### src/rtl/spi_host_master_if.sv
// spi_host_master_if: host command handshake, read-back and SPI pin bundle
interface spi_host_master_if;
    logic       start;
    logic [1:0] cmd;
    logic [7:0] din;
    logic       ready;
    logic       busy;
    logic [7:0] rd_data;
    logic       rd_valid;
    logic       SS_n;
    logic       MOSI;
    logic       MISO;
    modport master (
        input  start, cmd, din, MISO,
        output ready, busy, rd_data, rd_valid, SS_n, MOSI
    );
    modport slave (
        output start, cmd, din, MISO,
        input  ready, busy, rd_data, rd_valid, SS_n, MOSI
    );
endinterface

### src/rtl/spi_host_master.sv
// spi_host_master: framed SPI master for SPI_Wrapper; SPI_MASTER_MISO_SYNC_EN adds a 2-flop MISO synchronizer
module spi_host_master #(
    parameter int RD_LAT     = 2,
    parameter int GAP_CYCLES = 3
) (
    input logic              clk,
    input logic              rst_n,
    spi_host_master_if.master bus
);
    localparam logic [2:0] IDLE    = 3'd0;
    localparam logic [2:0] LEAD    = 3'd1;
    localparam logic [2:0] SHIFT   = 3'd2;
    localparam logic [2:0] WAIT    = 3'd3;
    localparam logic [2:0] CAPTURE = 3'd4;
    localparam logic [2:0] GAP     = 3'd5;
    logic       miso_s;
`ifdef SPI_MASTER_MISO_SYNC_EN
    localparam logic [7:0] WAIT_LAST = 8'(RD_LAT + 1);
    logic [1:0] miso_sync;
    always_ff @(posedge clk) begin
        if (!rst_n) miso_sync <= 2'b00;
        else        miso_sync <= {miso_sync[0], bus.MISO};
    end
    assign miso_s = miso_sync[1];
`else
    localparam logic [7:0] WAIT_LAST = 8'(RD_LAT - 1);
    assign miso_s = bus.MISO;
`endif
    localparam logic [7:0] GAP_LAST = 8'(GAP_CYCLES - 1);
    logic [2:0]  state;
    logic [7:0]  cnt;
    logic [10:0] frame;
    logic [7:0]  shreg;
    logic        rd_cmd;
    logic        ss_n_q, mosi_q, ready_q, busy_q, rd_valid_q;
    logic [7:0]  rd_data_q;
    assign bus.SS_n     = ss_n_q;
    assign bus.MOSI     = mosi_q;
    assign bus.ready    = ready_q;
    assign bus.busy     = busy_q;
    assign bus.rd_valid = rd_valid_q;
    assign bus.rd_data  = rd_data_q;
    // frame shifts left so the bit to send next is always frame[10]
    always_ff @(posedge clk) begin
        if (!rst_n) begin
            state      <= IDLE;
            cnt        <= 8'd0;
            frame      <= 11'd0;
            shreg      <= 8'd0;
            rd_cmd     <= 1'b0;
            ss_n_q     <= 1'b1;
            mosi_q     <= 1'b0;
            ready_q    <= 1'b1;
            busy_q     <= 1'b0;
            rd_valid_q <= 1'b0;
            rd_data_q  <= 8'd0;
        end else begin
            rd_valid_q <= 1'b0;
            case (state)
                IDLE: begin
                    if (bus.start && ready_q) begin
                        frame   <= {bus.cmd[1], bus.cmd, bus.din};
                        rd_cmd  <= &bus.cmd;
                        state   <= LEAD;
                        ss_n_q  <= 1'b0;
                        mosi_q  <= 1'b0;
                        busy_q  <= 1'b1;
                        ready_q <= 1'b0;
                    end
                end
                LEAD: begin
                    state  <= SHIFT;
                    cnt    <= 8'd0;
                    mosi_q <= frame[10];
                    frame  <= {frame[9:0], 1'b0};
                end
                SHIFT: begin
                    if (cnt == 8'd10) begin
                        cnt    <= 8'd0;
                        mosi_q <= 1'b0;
                        state  <= rd_cmd ? WAIT : GAP;
                        ss_n_q <= ~rd_cmd;
                        busy_q <= rd_cmd;
                    end else begin
                        cnt    <= cnt + 8'd1;
                        mosi_q <= frame[10];
                        frame  <= {frame[9:0], 1'b0};
                    end
                end
                WAIT: begin
                    state <= (cnt == WAIT_LAST) ? CAPTURE : WAIT;
                    cnt   <= (cnt == WAIT_LAST) ? 8'd0 : cnt + 8'd1;
                end
                CAPTURE: begin
                    shreg <= {shreg[6:0], miso_s};
                    if (cnt == 8'd7) begin
                        rd_data_q  <= {shreg[6:0], miso_s};
                        rd_valid_q <= 1'b1;
                        ss_n_q     <= 1'b1;
                        busy_q     <= 1'b0;
                        state      <= GAP;
                        cnt        <= 8'd0;
                    end else begin
                        cnt <= cnt + 8'd1;
                    end
                end
                GAP: begin
                    if (cnt == GAP_LAST) begin
                        state   <= IDLE;
                        ready_q <= 1'b1;
                        cnt     <= 8'd0;
                    end else begin
                        cnt <= cnt + 8'd1;
                    end
                end
                default: state <= IDLE;
            endcase
        end
    end
endmodule

### src/flat_wrapper.sv
// flat-port wrapper written by rule: the top's interface ports become plain ports
module spi_host_master_flat 
#(
    parameter int RD_LAT     = 2,
    parameter int GAP_CYCLES = 3
)
  (clk, rst_n, bus_start, bus_cmd, bus_din, bus_MISO, bus_ready, bus_busy, bus_rd_data, bus_rd_valid, bus_SS_n, bus_MOSI);
  spi_host_master_if bus_i ();
  input logic clk;
  input logic rst_n;
  input wire logic [$bits(bus_i.start)-1:0] bus_start;
  input wire logic [$bits(bus_i.cmd)-1:0] bus_cmd;
  input wire logic [$bits(bus_i.din)-1:0] bus_din;
  input wire logic [$bits(bus_i.MISO)-1:0] bus_MISO;
  output wire logic [$bits(bus_i.ready)-1:0] bus_ready;
  output wire logic [$bits(bus_i.busy)-1:0] bus_busy;
  output wire logic [$bits(bus_i.rd_data)-1:0] bus_rd_data;
  output wire logic [$bits(bus_i.rd_valid)-1:0] bus_rd_valid;
  output wire logic [$bits(bus_i.SS_n)-1:0] bus_SS_n;
  output wire logic [$bits(bus_i.MOSI)-1:0] bus_MOSI;
  assign bus_i.start = bus_start;
  assign bus_i.cmd = bus_cmd;
  assign bus_i.din = bus_din;
  assign bus_i.MISO = bus_MISO;
  assign bus_ready = bus_i.ready;
  assign bus_busy = bus_i.busy;
  assign bus_rd_data = bus_i.rd_data;
  assign bus_rd_valid = bus_i.rd_valid;
  assign bus_SS_n = bus_i.SS_n;
  assign bus_MOSI = bus_i.MOSI;
  spi_host_master #(.RD_LAT(RD_LAT), .GAP_CYCLES(GAP_CYCLES)) u_core (.clk(clk), .rst_n(rst_n), .bus(bus_i));
endmodule
### config.mk
export PLATFORM = ihp-sg13g2
export DESIGN_NAME = spi_host_master_flat
export DESIGN_NICKNAME = d
export VERILOG_FILES = /design/src/rtl/spi_host_master_if.sv /design/src/rtl/spi_host_master.sv /design/src/flat_wrapper.sv
export SDC_FILE = /design/constraint.sdc
export NUM_CORES = 1
export LEC_CHECK = 0
export BUFFER_PORTS_ARGS = -buffer_cell sg13g2_buf_2
export CORE_MARGIN = 20
export CORE_UTILIZATION = 55
export CTS_CLUSTER_DIAMETER = 80
export CTS_CLUSTER_SIZE = 8
export DETAILED_ROUTE_END_ITERATION = 7
export MAX_ROUTING_LAYER = Metal4
export PLACE_DENSITY = 0.77
export SLEW_MARGIN = 20
export SYNTH_ARGS = -nofsm -noshare
export SYNTH_HDL_FRONTEND = slang
export SYNTH_SLANG_ARGS = --single-unit
### constraint.sdc
create_clock -name clk -period 1.7 [get_ports clk]
set_input_delay 0.255 -clock clk [delete_from_list [all_inputs] [get_ports clk]]
set_output_delay 0.255 -clock clk [all_outputs]
set_load 0.01 [all_outputs]
After elaboration in Yosys (flattened, before gate mapping)
Index checks and enable logic that the tools add are counted.

operators by class
  $add $sub $neg = 1
  eq/ne operators = 14
  muxes and demuxes = 28
  bitwise logic cells = 1
  reductions and logical operators = 15

operator list
  kind                                                                   count
  8-bit one-hot mux with 5 select lines                                  1
  11-bit one-hot mux with 3 select lines                                 1
  8-bit 2-to-1 mux                                                       4
  11-bit 2-to-1 mux                                                      2
  3-bit 2-to-1 mux                                                       6
  3-bit one-hot mux with 6 select lines                                  1
  2-bit AND reduction                                                    5
  1-bit 2-to-1 mux                                                       9
  1-bit one-hot mux with 3 select lines                                  3
  8-bit by 1-bit adder with 8-bit output, second input constant          1
  8-bit by 1-bit equality test with 1-bit output, second input constant  1
  8-bit by 2-bit equality test with 1-bit output, second input constant  1
  8-bit by 3-bit equality test with 1-bit output, second input constant  1
  8-bit by 4-bit equality test with 1-bit output, second input constant  1
  2-bit by 1-bit != test with 1-bit output, second input constant        4
  4-bit AND reduction                                                    2
  3-bit by 2-bit equality test with 1-bit output, second input constant  2
  3-bit equality test, second input constant                             2
  3-bit AND reduction                                                    2
  3-bit nonzero test                                                     2
  5-bit nonzero test                                                     1
  3-bit by 1-bit equality test with 1-bit output, second input constant  1
  3-bit logical NOT                                                      1
  2-bit != test, second input constant                                   1
  other kinds (4)                                                        4

word-level totals
  register bits after elaboration = 43
  bits of input ports = 14
  output and inout port bits = 13
  word-level logic and storage cells = 70

Depth between registers and ports, before layout
Gate-level depths: netlist of run 1.

  depth in word-level cells = 3
  gate-level depth with buffers = 9
  depth with buffers taken out = 6

Least setup slack after synthesis of run 1
Ideal clock, no wire load.

  path type = register to register
  from = register u_core.cnt[1]
  to = register u_core.frame[6]
  library setup time = 0.126 ns
  arrival time = 1.199 ns
  data required time = 1.574 ns
  setup slack = 0.375 ns
  cell stages (with the launch flop) = 8
  buffers on the path = 1
  period minus slack after synthesis = 1.325 ns
  cell sequence = dfrbpq_1 nor2b_2 nand4_1 nor2b_1 o21ai_1 buf_8 nor2b_2 nor3_2

between the ends
  word-level cells in the longest chain between the ends = 3

RTL lines
  what                                            line                    text
  start: declaration                              spi_host_master.sv:31   logic [7:0] cnt;
  start signal: assignment                        spi_host_master.sv:85   cnt <= cnt + 8'd1;
  start signal: assignment                        spi_host_master.sv:92   cnt <= (cnt == WAIT_LAST) ? 8'd0 : cnt + 8'd1;
  start signal: assignment                        spi_host_master.sv:104  cnt <= cnt + 8'd1;
  8-bit by 4-bit equality test with 1-bit output  spi_host_master.sv:78   if (cnt == 8'd10) begin
  2-bit != test (no source line)                  --
  3-bit AND reduction (no source line)            --
  end signal: assignment                          spi_host_master.sv:62   frame <= {bus.cmd[1], bus.cmd, bus.din};
  end signal: assignment                          spi_host_master.sv:75   frame <= {frame[9:0], 1'b0};
  end signal: assignment                          spi_host_master.sv:87   frame <= {frame[9:0], 1'b0};
  end: declaration                                spi_host_master.sv:32   logic [10:0] frame;

No other way between the ends.
A chain may end at the register's enable or synchronous reset.

Worst setup path in the final report of run 1
  from = register u_core.cnt[0]
  to = register u_core.rd_data_q[3] (netlist: u_core.bus.rd_data[3])

between the ends
  word-level cells in the longest chain between the ends = 2

RTL lines
  what                                            line                   text
  8-bit by 3-bit equality test with 1-bit output  spi_host_master.sv:96  if (cnt == 8'd7) begin
  2-bit AND reduction (no source line)            --
  end signal: assignment                          spi_host_master.sv:97  rd_data_q <= {shreg[6:0], miso_s};
  end: declaration                                spi_host_master.sv:36  logic [7:0] rd_data_q;

No other way between the ends.

==> metrics, run 1 <==
Inserted Diodes 0; period utilization 0.850; crit path kind flip-flop to flip-flop; number of distinct library cells after synthesis 34; start point of the critical path u_core.cnt[0]; Tot Pwr 3.23 mW; CTS tree done; net switching power 0.899 mW; H-tree Lvls 3; Design Area, Final 5090 µm²; Final Hold Viols 0; Synth area leaders dfrbpq_1, o21ai_1, a21oi_1, mux2_1, nor2_1; critical-path maximum fanout 6; post-CTS resize count 0; IO buf count 26; initial DRC count 72; Slew headroom 0.856; worst setup margin 0.255 ns; TNS Setup 0 ns; Worst-Margin Slew 0.360 ns; die area 16900 µm²; Overflow after GRT 0; Synth Register Bits 43; static leakage 193 nW; post-synthesis simple-gate area fraction 0.260; Main synth FF type dfrbpq_1; Setup crit start kind flip-flop; FF-to-FF path depth 7; setup slack, reg-to-reg 0.25 ns; Logic pwr share 0.329; n_taps 0; Hold Worst Slack 0.208 ns; Max Cap Violations 0; Die Wd 130 µm; internal power 2.33 mW; max-fanout violation count 0; Synth Instances 277; worst hold path class primary input to flip-flop; CTS root buf buf_4; postcts setup bufs 0; average size of a mapped cell 16.1 µm²; mux cell area share after synthesis 0.0752; Worst EP arrival 1.56 ns; fmax 692 MHz; Reg power frac 0.538; RSZ-0062 raised after global routing false; Compound-Gate Fraction of Synth Area 0.126; largest net degree at the start of global routing 9; vias in the first global route 2058; pre-CTS setup slack 0.296 ns; wire per inst 19.5 µm; antenna violations before repair 0; later-pin clock latency in the skew report 0.23 ns; Worst Path Required 1.81 ns; Clock power frac 0.133; Switching Share 0.278; vias 2017; row count 23; CP endpoint kind flip-flop; first-pass GRT wire length 11800 µm; Initial Util 0.572; nets@finish 375; largest family of logic cells by synthesized area simple AND/OR/NAND/NOR gates; xor/xnor share of the synthesized area 0.00325; Pre-antenna DRT Iters 4; Max Root-Sink Buffers 2; skew final 0.00402 ns; synthesized area 4460 µm²; DRT antenna net count 0; post-synth top area cell dfrbpq_1; CTS Hold Bufs 0; Commonest cells post-synth dfrbpq_1, nor2_1, o21ai_1; DRC viols 0; end point of the critical path u_core.bus.rd_data[3]; Inst Count DP 350; VDD IR-drop max 5920 µV; R2R Path End u_core.bus.rd_data[3]; Slew Limit Fails 0; Seq/Total Area, Yosys 0.472; Cell Area, Placed 4940 µm²; final std cells w/o fill 364; most common cell in the netlist dfrbpq_1; Post-Route WL 7100 µm; post-route minimum period 1.45 ns; Total GRT Usage 0.0836; Yosys top cell area share 0.472; Vias per Instance 5.54; Reg2Reg Launch Point u_core.cnt[0]; CTS Sinks 43; share of cells above drive strength 1 0.137; Die H 130 µm; pwr dens 635 nW/µm²; total CTS buffers 9; Setup violations, final 0; I/O pin cnt 27; synth warn 1; core box area 7800 µm²; hpwl dp 5460 µm; clk slew on worst S/H paths 0.04 ns; synth-to-layout area growth 14.1%; status complete, no violations; GPL Wtd Cong 0.624; Core Util, Final 0.653
==> placed cells by master (no fill, tap or decap), drive strengths merged, types with 3 or more instances in the layout <==
| master | instances |
|---|---|
| a21oi | 26 |
| a22oi | 3 |
| and2 | 15 |
| and3 | 3 |
| buf | 59 |
| dfrbpq | 43 |
| inv | 10 |
| mux2 | 18 |
| nand2 | 24 |
| nand2b | 4 |
| nand3 | 9 |
| nor2 | 29 |
| nor2b | 18 |
| nor3 | 17 |
| o21ai | 28 |
| tiehi | 43 |
==> power groups by stage <==
stage                     clock, mW  sequential (mW)  combinational (mW)
final                         0.430             1.74                1.06
after CTS                     0.450             1.74                1.06
after floorplan                   0             1.72               0.985
after detailed placement          0             1.76                1.05
after global routing          0.488             1.75                1.17
after global placement            0             1.76                1.04
==> critical path, cell delays in order, from the launching register on <==
cell	delay [ns]
dfrbpq_1	0.22
buf_1	0.15
nand3_1	0.21
nor3_1	0.23
nand2_1	0.11
buf_1	0.16
mux2_1	0.16
and2_1	0.09
==> layout make-up <==
cell class | instances | area [µm²]
inverters | 5 | 29.0
repair buffers | 50 | 414
tie cells | 43 | 312
flip-flops and latches | 43 | 2110
fillers | 397 | 2710
multi-input cells | 209 | 2070
clock inverters | 5 | 27.2
clock buffers | 9 | 131
==> logic make-up after synthesis <==
logic type,after synthesis
AOI/OAI and AO/OA,60
muxes,18
and+or+nand+nor,130
xor gates and xnor gates,1
buffers and inverters,24
other,1
DFF,43
==> flip-flops by register name (all words and copies together), names as in the netlist <==
signal / flops
u_core.frame: 11
u_core.bus.rd_data: 8
u_core.cnt: 8
u_core.shreg: 7
u_core.state: 3
u_core.bus.MOSI: 1
u_core.bus.SS_n: 1
u_core.bus.busy: 1
u_core.bus.rd_valid: 1
u_core.bus.ready: 1
u_core.rd_cmd: 1
==> routing by layer <==
metal,routed length [µm],vias up,GRT usage
Metal4,91,0,0
Metal5,0,-,-
Metal3,3180,23,0.0929
Metal2,3830,885,0.155
Metal1,-,1109,-
==> how the worst min path moves through the flow <==
stage	startpoint	endpoint	slack [ns]	cells after the start
2_1_floorplan	u_core.frame[0]	u_core.frame[0]	0.27	2
3_3_place_gp	u_core.frame[0]	u_core.frame[0]	0.28	2
3_5_place_dp	u_core.frame[0]	u_core.frame[0]	0.28	2
4_1_cts	bus_MISO	u_core.shreg[0]	0.20	3
5_1_grt	bus_MISO	u_core.shreg[0]	0.19	3
6_report	bus_MISO	u_core.shreg[0]	0.21	3
Note: power is estimated with default switching activity, not from simulation.
==> run 2: changes to the inputs <==
--- a/config.mk
+++ b/config.mk
@@ -6,13 +6,15 @@
 export NUM_CORES = 1
 export LEC_CHECK = 0
 export BUFFER_PORTS_ARGS = -buffer_cell sg13g2_buf_2
+export CELL_PAD_IN_SITES_DETAIL_PLACEMENT = 1
+export CELL_PAD_IN_SITES_GLOBAL_PLACEMENT = 1
 export CORE_MARGIN = 20
-export CORE_UTILIZATION = 55
+export CORE_UTILIZATION = 47
 export CTS_CLUSTER_DIAMETER = 80
 export CTS_CLUSTER_SIZE = 8
 export DETAILED_ROUTE_END_ITERATION = 7
 export MAX_ROUTING_LAYER = Metal4
-export PLACE_DENSITY = 0.77
+export PLACE_DENSITY = 0.81
 export SLEW_MARGIN = 20
 export SYNTH_ARGS = -nofsm -noshare
 export SYNTH_HDL_FRONTEND = slang
==> metrics, run 2 (same netlist as run 1, synthesis figures left out) <==
vias in the first global route 2120 (+3.0%); Setup violations, final 0 (unchanged); postcts setup bufs 0 (unchanged); Setup crit start kind flip-flop; start point of the critical path u_core.cnt[7]; CTS Hold Bufs 0 (unchanged); Max Root-Sink Buffers 2 (unchanged); Inst Count DP 351 (+0.29%); largest reg by FF count u_core.frame; Worst Path Required 1.81 ns (about the same); clk slew on worst S/H paths 0.04 ns (about the same); H-tree Lvls 3 (unchanged); nets@finish 380 (+1.3%); pwr dens 648 nW/µm² (+2.0%); Logic pwr share 0.345 (+0.016); largest net degree at the start of global routing 9 (unchanged); core box area 9160 µm² (+17%); Die H 137 µm (+5.7%); initial DRC count 95 (+32%); RSZ-0062 raised after global routing false; total CTS buffers 9 (unchanged); net switching power 0.965 mW (+7.3%); Slew headroom 0.865 (+0.00851); Die Wd 137 µm (+5.7%); synth-to-layout area growth 15.0%; Core Util, Final 0.560 (-0.0924); share of cells above drive strength 1 0.141 (+0.00356); Final Hold Viols 0 (unchanged); Inserted Diodes 0 (unchanged); GPL Wtd Cong 0.614 (-1.6%); DRC viols 0 (unchanged); FILL cells 651 (+64%); crit path kind flip-flop to flip-flop; period utilization 0.873 (+0.0229); CTS root buf buf_4; I/O pin cnt 27 (unchanged); Reg power frac 0.525 (-0.013); n_taps 0 (unchanged); end point of the critical path u_core.frame[2]; Pre-antenna DRT Iters 4 (unchanged); Worst EP arrival 1.60 ns (+0.04 ns); Clock power frac 0.131 (-0.002); most frequent cells in the layout dfrbpq_1, tiehi, buf_2; max reg flops 11 (unchanged); Vias per Instance 5.54 (about the same); TNS Setup 0 ns (unchanged); DRT antenna net count 0 (unchanged); Switching Share 0.290 (+0.0120); vias 2043 (+1.3%); setup slack, reg-to-reg 0.22 ns (-0.04 ns); R2R Path End u_core.frame[2]; area of the multi-input gates 2070 µm² (unchanged); VDD IR-drop max 5010 µV (-15%); skew final 0.00226 ns (-0.00177 ns); pre-CTS setup slack 0.103 ns (-0.193 ns); register area 2110 µm² (unchanged); Post-Route WL 8270 µm (+16%); wire per inst 22.4 µm (+15%); antenna violations before repair 0 (unchanged); Overflow after GRT 0 (unchanged); Max Cap Violations 0 (unchanged); Initial Util 0.487 (-0.0848); CTS Sinks 43 (unchanged); status complete, no violations; later-pin clock latency in the skew report 0.23 ns (about the same); fmax 674 MHz (-2.6%); post-CTS resize count 0 (unchanged); internal power 2.36 mW (+1.1%); max-fanout violation count 0 (unchanged); hpwl dp 6370 µm (+17%); worst hold path class primary input to flip-flop; static leakage 234 nW (+21%); worst setup margin 0.216 ns (-0.0389 ns); Hold Worst Slack 0.203 ns (-0.00587 ns); Reg2Reg Launch Point u_core.cnt[7]; critical-path maximum fanout 8 (+2); CP endpoint kind flip-flop; IO buf count 26 (unchanged); Worst-Margin Slew 0.339 ns (-0.0213 ns); CTS tree done; Slew Limit Fails 0 (unchanged); FF-to-FF path depth 8 (+1); row count 25 (+8.7%); first-pass GRT wire length 13000 µm (+10%); final std cells w/o fill 369 (+1.4%); Total GRT Usage 0.0833 (-0.000390); die area 18900 µm² (+12%); post-route minimum period 1.48 ns (+0.0389 ns)
[run 2: cell types whose count changed in the layout (fill, tap and decap cells not counted)]
cell,delta
buf_1,+3
buf_2,+2
[run 2: power groups by stage]
stage          combinational, mW  sequential (mW)  clock (mW)
2_1_floorplan              0.985             1.72           0
3_3_place_gp                1.06             1.75           0
3_5_place_dp                1.10             1.76           0
4_1_cts                     1.11             1.74       0.442
5_1_grt                     1.27             1.76       0.473
6_report                    1.15             1.74       0.434
[run 2: final cells by class]
class / count / share of cell area
clock buffers: 9 / 0.0255
clock inverters: 5 / 0.00530
inverters: 5 / 0.00566
multi-input cells: 209 / 0.404
flip-flops and latches: 43 / 0.410
tie cells: 43 / 0.0608
repair buffers: 55 / 0.0884
[run 2: per-stage QoR]
step	power (mW)	cell area, µm²
after floorplan	2.70	4770
after global placement	2.81	4940
after detailed placement	2.87	4940
after CTS	3.30	5100
after global routing	3.50	5130
final	3.32	5130
[run 2: critical path, cell delays in order (launching register included)]
cell and delay, ns:
dfrbpq_1 0.21, nor4_2 0.24, nand4_1 0.19, nor2b_1 0.12
o21ai_1 0.10, buf_2 0.13, buf_1 0.17, nor2b_1 0.15
nor3_1 0.05
[run 2: metal layers]
layer / up-vias / track usage / wire length (µm)
Metal2: 903 / 0.159 / 4840
Metal5: - / - / 0
Metal4: 0 / 0 / 75
Metal3: 18 / 0.0888 / 3360
Metal1: 1122 / - / -
[run 2: worst min-delay path by stage]
stage	end	start	depth (start not counted)
after floorplan	u_core.frame[0]	u_core.frame[0]	2
after global placement	u_core.bus.MOSI	u_core.bus.MOSI	2
after detailed placement	u_core.bus.MOSI	u_core.bus.MOSI	2
after CTS	u_core.cnt[2]	rst_n	2
after global routing	u_core.cnt[2]	rst_n	2
final	u_core.cnt[2]	rst_n	2
==> run 3: changes to the inputs <==
==> constraint.sdc (replaced) <==
create_clock -name clk -period 1.5 [get_ports clk]
set_input_delay 0.225 -clock clk [delete_from_list [all_inputs] [get_ports clk]]
set_output_delay 0.225 -clock clk [all_outputs]
set_load 0.01 [all_outputs]
==> metrics, run 3 (same netlist as run 1, synthesis figures left out) <==
status complete, no violations; Die Wd 137 µm (unchanged); max-fanout violation count 0 (unchanged); Setup crit start kind flip-flop; Max Root-Sink Buffers 2 (unchanged); clk slew on worst S/H paths 0.05 ns (about the same); Worst Path Required 1.61 ns (-0.20 ns); CTS Hold Bufs 0 (unchanged); fmax 732 MHz (+8.7%); post-route minimum period 1.37 ns (-0.118 ns); GPL Wtd Cong 0.613 (-0.18%); DRT antenna net count 0 (unchanged); Setup violations, final 0 (unchanged); n_taps 0 (unchanged); Worst EP arrival 1.48 ns (-0.12 ns); VDD IR-drop max 6260 µV (+25%); Inserted Diodes 0 (unchanged); final std cells w/o fill 371 (+0.54%); later-pin clock latency in the skew report 0.24 ns (about the same); Max Cap Violations 0 (unchanged); synth-to-layout area growth 15.4%; skew final 0.00850 ns (+0.00625 ns); nets@finish 382 (+0.53%); vias 2134 (+4.5%); max reg flops 11 (unchanged); most frequent cells in the layout dfrbpq_1, tiehi, nor2_1, buf_2; CTS Sinks 43 (unchanged); largest reg by FF count u_core.frame; total CTS buffers 9 (unchanged); critical-path maximum fanout 8 (unchanged); Hold Worst Slack 0.174 ns (-0.0288 ns); crit path kind flip-flop to flip-flop; RSZ-0062 raised after global routing false; largest net degree at the start of global routing 9 (unchanged); core box area 9160 µm² (unchanged); CP endpoint kind flip-flop; Initial Util 0.487 (unchanged); Final Hold Viols 0 (unchanged); row count 25 (unchanged); CTS root buf buf_4; IO buf count 26 (unchanged); DRC viols 0 (unchanged); static leakage 233 nW (-0.58%); first-pass GRT wire length 13800 µm (+6.3%); Worst-Margin Slew 0.322 ns (-0.0162 ns); Slew Limit Fails 0 (unchanged); Post-Route WL 8510 µm (+2.9%); Overflow after GRT 0 (unchanged); pwr dens 733 nW/µm² (+13%); wire per inst 22.9 µm (+2.4%); CTS tree done; antenna violations before repair 0 (unchanged); worst hold path class primary input to flip-flop; Total GRT Usage 0.0883 (+0.00507); die area 18900 µm² (unchanged); Slew headroom 0.871 (+0.00648); Vias per Instance 5.75 (+3.9%); share of cells above drive strength 1 0.140 (-0.000760); hpwl dp 6480 µm (+1.7%); vias in the first global route 2262 (+6.7%); H-tree Lvls 3 (unchanged); Pre-antenna DRT Iters 4 (unchanged); TNS Setup 0 ns (unchanged); initial DRC count 79 (-17%); Inst Count DP 354 (+0.85%); I/O pin cnt 27 (unchanged); Die H 137 µm (unchanged); period utilization 0.910 (+0.0374)
## run 3: power by group
| group | internal [mW] | total (mW) | switching [mW] |
|---|---|---|---|
| clock | 0.230 | 0.497 | 0.266 |
| sequential | 1.86 | 1.96 | 0.103 |
| combinational | 0.585 | 1.32 | 0.731 |
## run 3: critical path, cell delays in order, from the launching register on
cell and delay (ns):
dfrbpq_1 0.21, nor4_2 0.22, nand4_1 0.17, nor2b_1 0.11, o21ai_1 0.10, buf_2 0.12
buf_2 0.13, nor2b_1 0.13, nor3_1 0.06
## run 3: path summary, 6_finish.rpt
path                   startpoint         endpoint  slack (ns)  cells after the start
setup / recovery    u_core.cnt[6]  u_core.frame[5]        0.13                      8
setup reg to reg    u_core.cnt[6]  u_core.frame[5]        0.13                      8
hold / removal              rst_n  u_core.state[0]        0.17                      2
hold reg to reg   u_core.bus.MOSI  u_core.bus.MOSI        0.30                      2
## run 3: metrics by stage
| step | total power [mW] | worst slack (ns) | instance area, µm² | util |
|---|---|---|---|---|
| after CTS | 3.79 | 0.0750 | 5150 | 0.562 |
| final | 3.78 | 0.134 | 5150 | 0.562 |
| after detailed placement | 3.26 | 0.0118 | 4960 | 0.542 |
| after global routing | 3.99 | 0.0276 | 5150 | 0.562 |
| after global placement | 3.21 | 0.0914 | 4960 | 0.542 |
| after floorplan | 3.06 | 0.175 | 4770 | - |
## run 3: timing repair
action                                  CTS  global route
endpoints found under the setup margin    2             6
resized for setup                         0             1
hold endpoints to repair                  0             0
pin swaps                                 1             0
setup buffers                             3             0
## run 3: final cells by class
cell class / instances / area, µm²
Tie cell: 43 / 312
Timing Repair Buffer: 57 / 466
Inverter: 5 / 29.0
Multi-Input combinational cell: 209 / 2080
Clock buffer: 9 / 131
Clock inverter: 5 / 27.2
Fill cell: 654 / 4010
Sequential cell: 43 / 2110
## run 3: routing by layer
layer	up-vias	track usage	routed length (µm)
Metal4	0	0	227
Metal5	-	-	0
Metal3	35	0.0913	3520
Metal2	974	0.173	4760
Metal1	1125	-	-
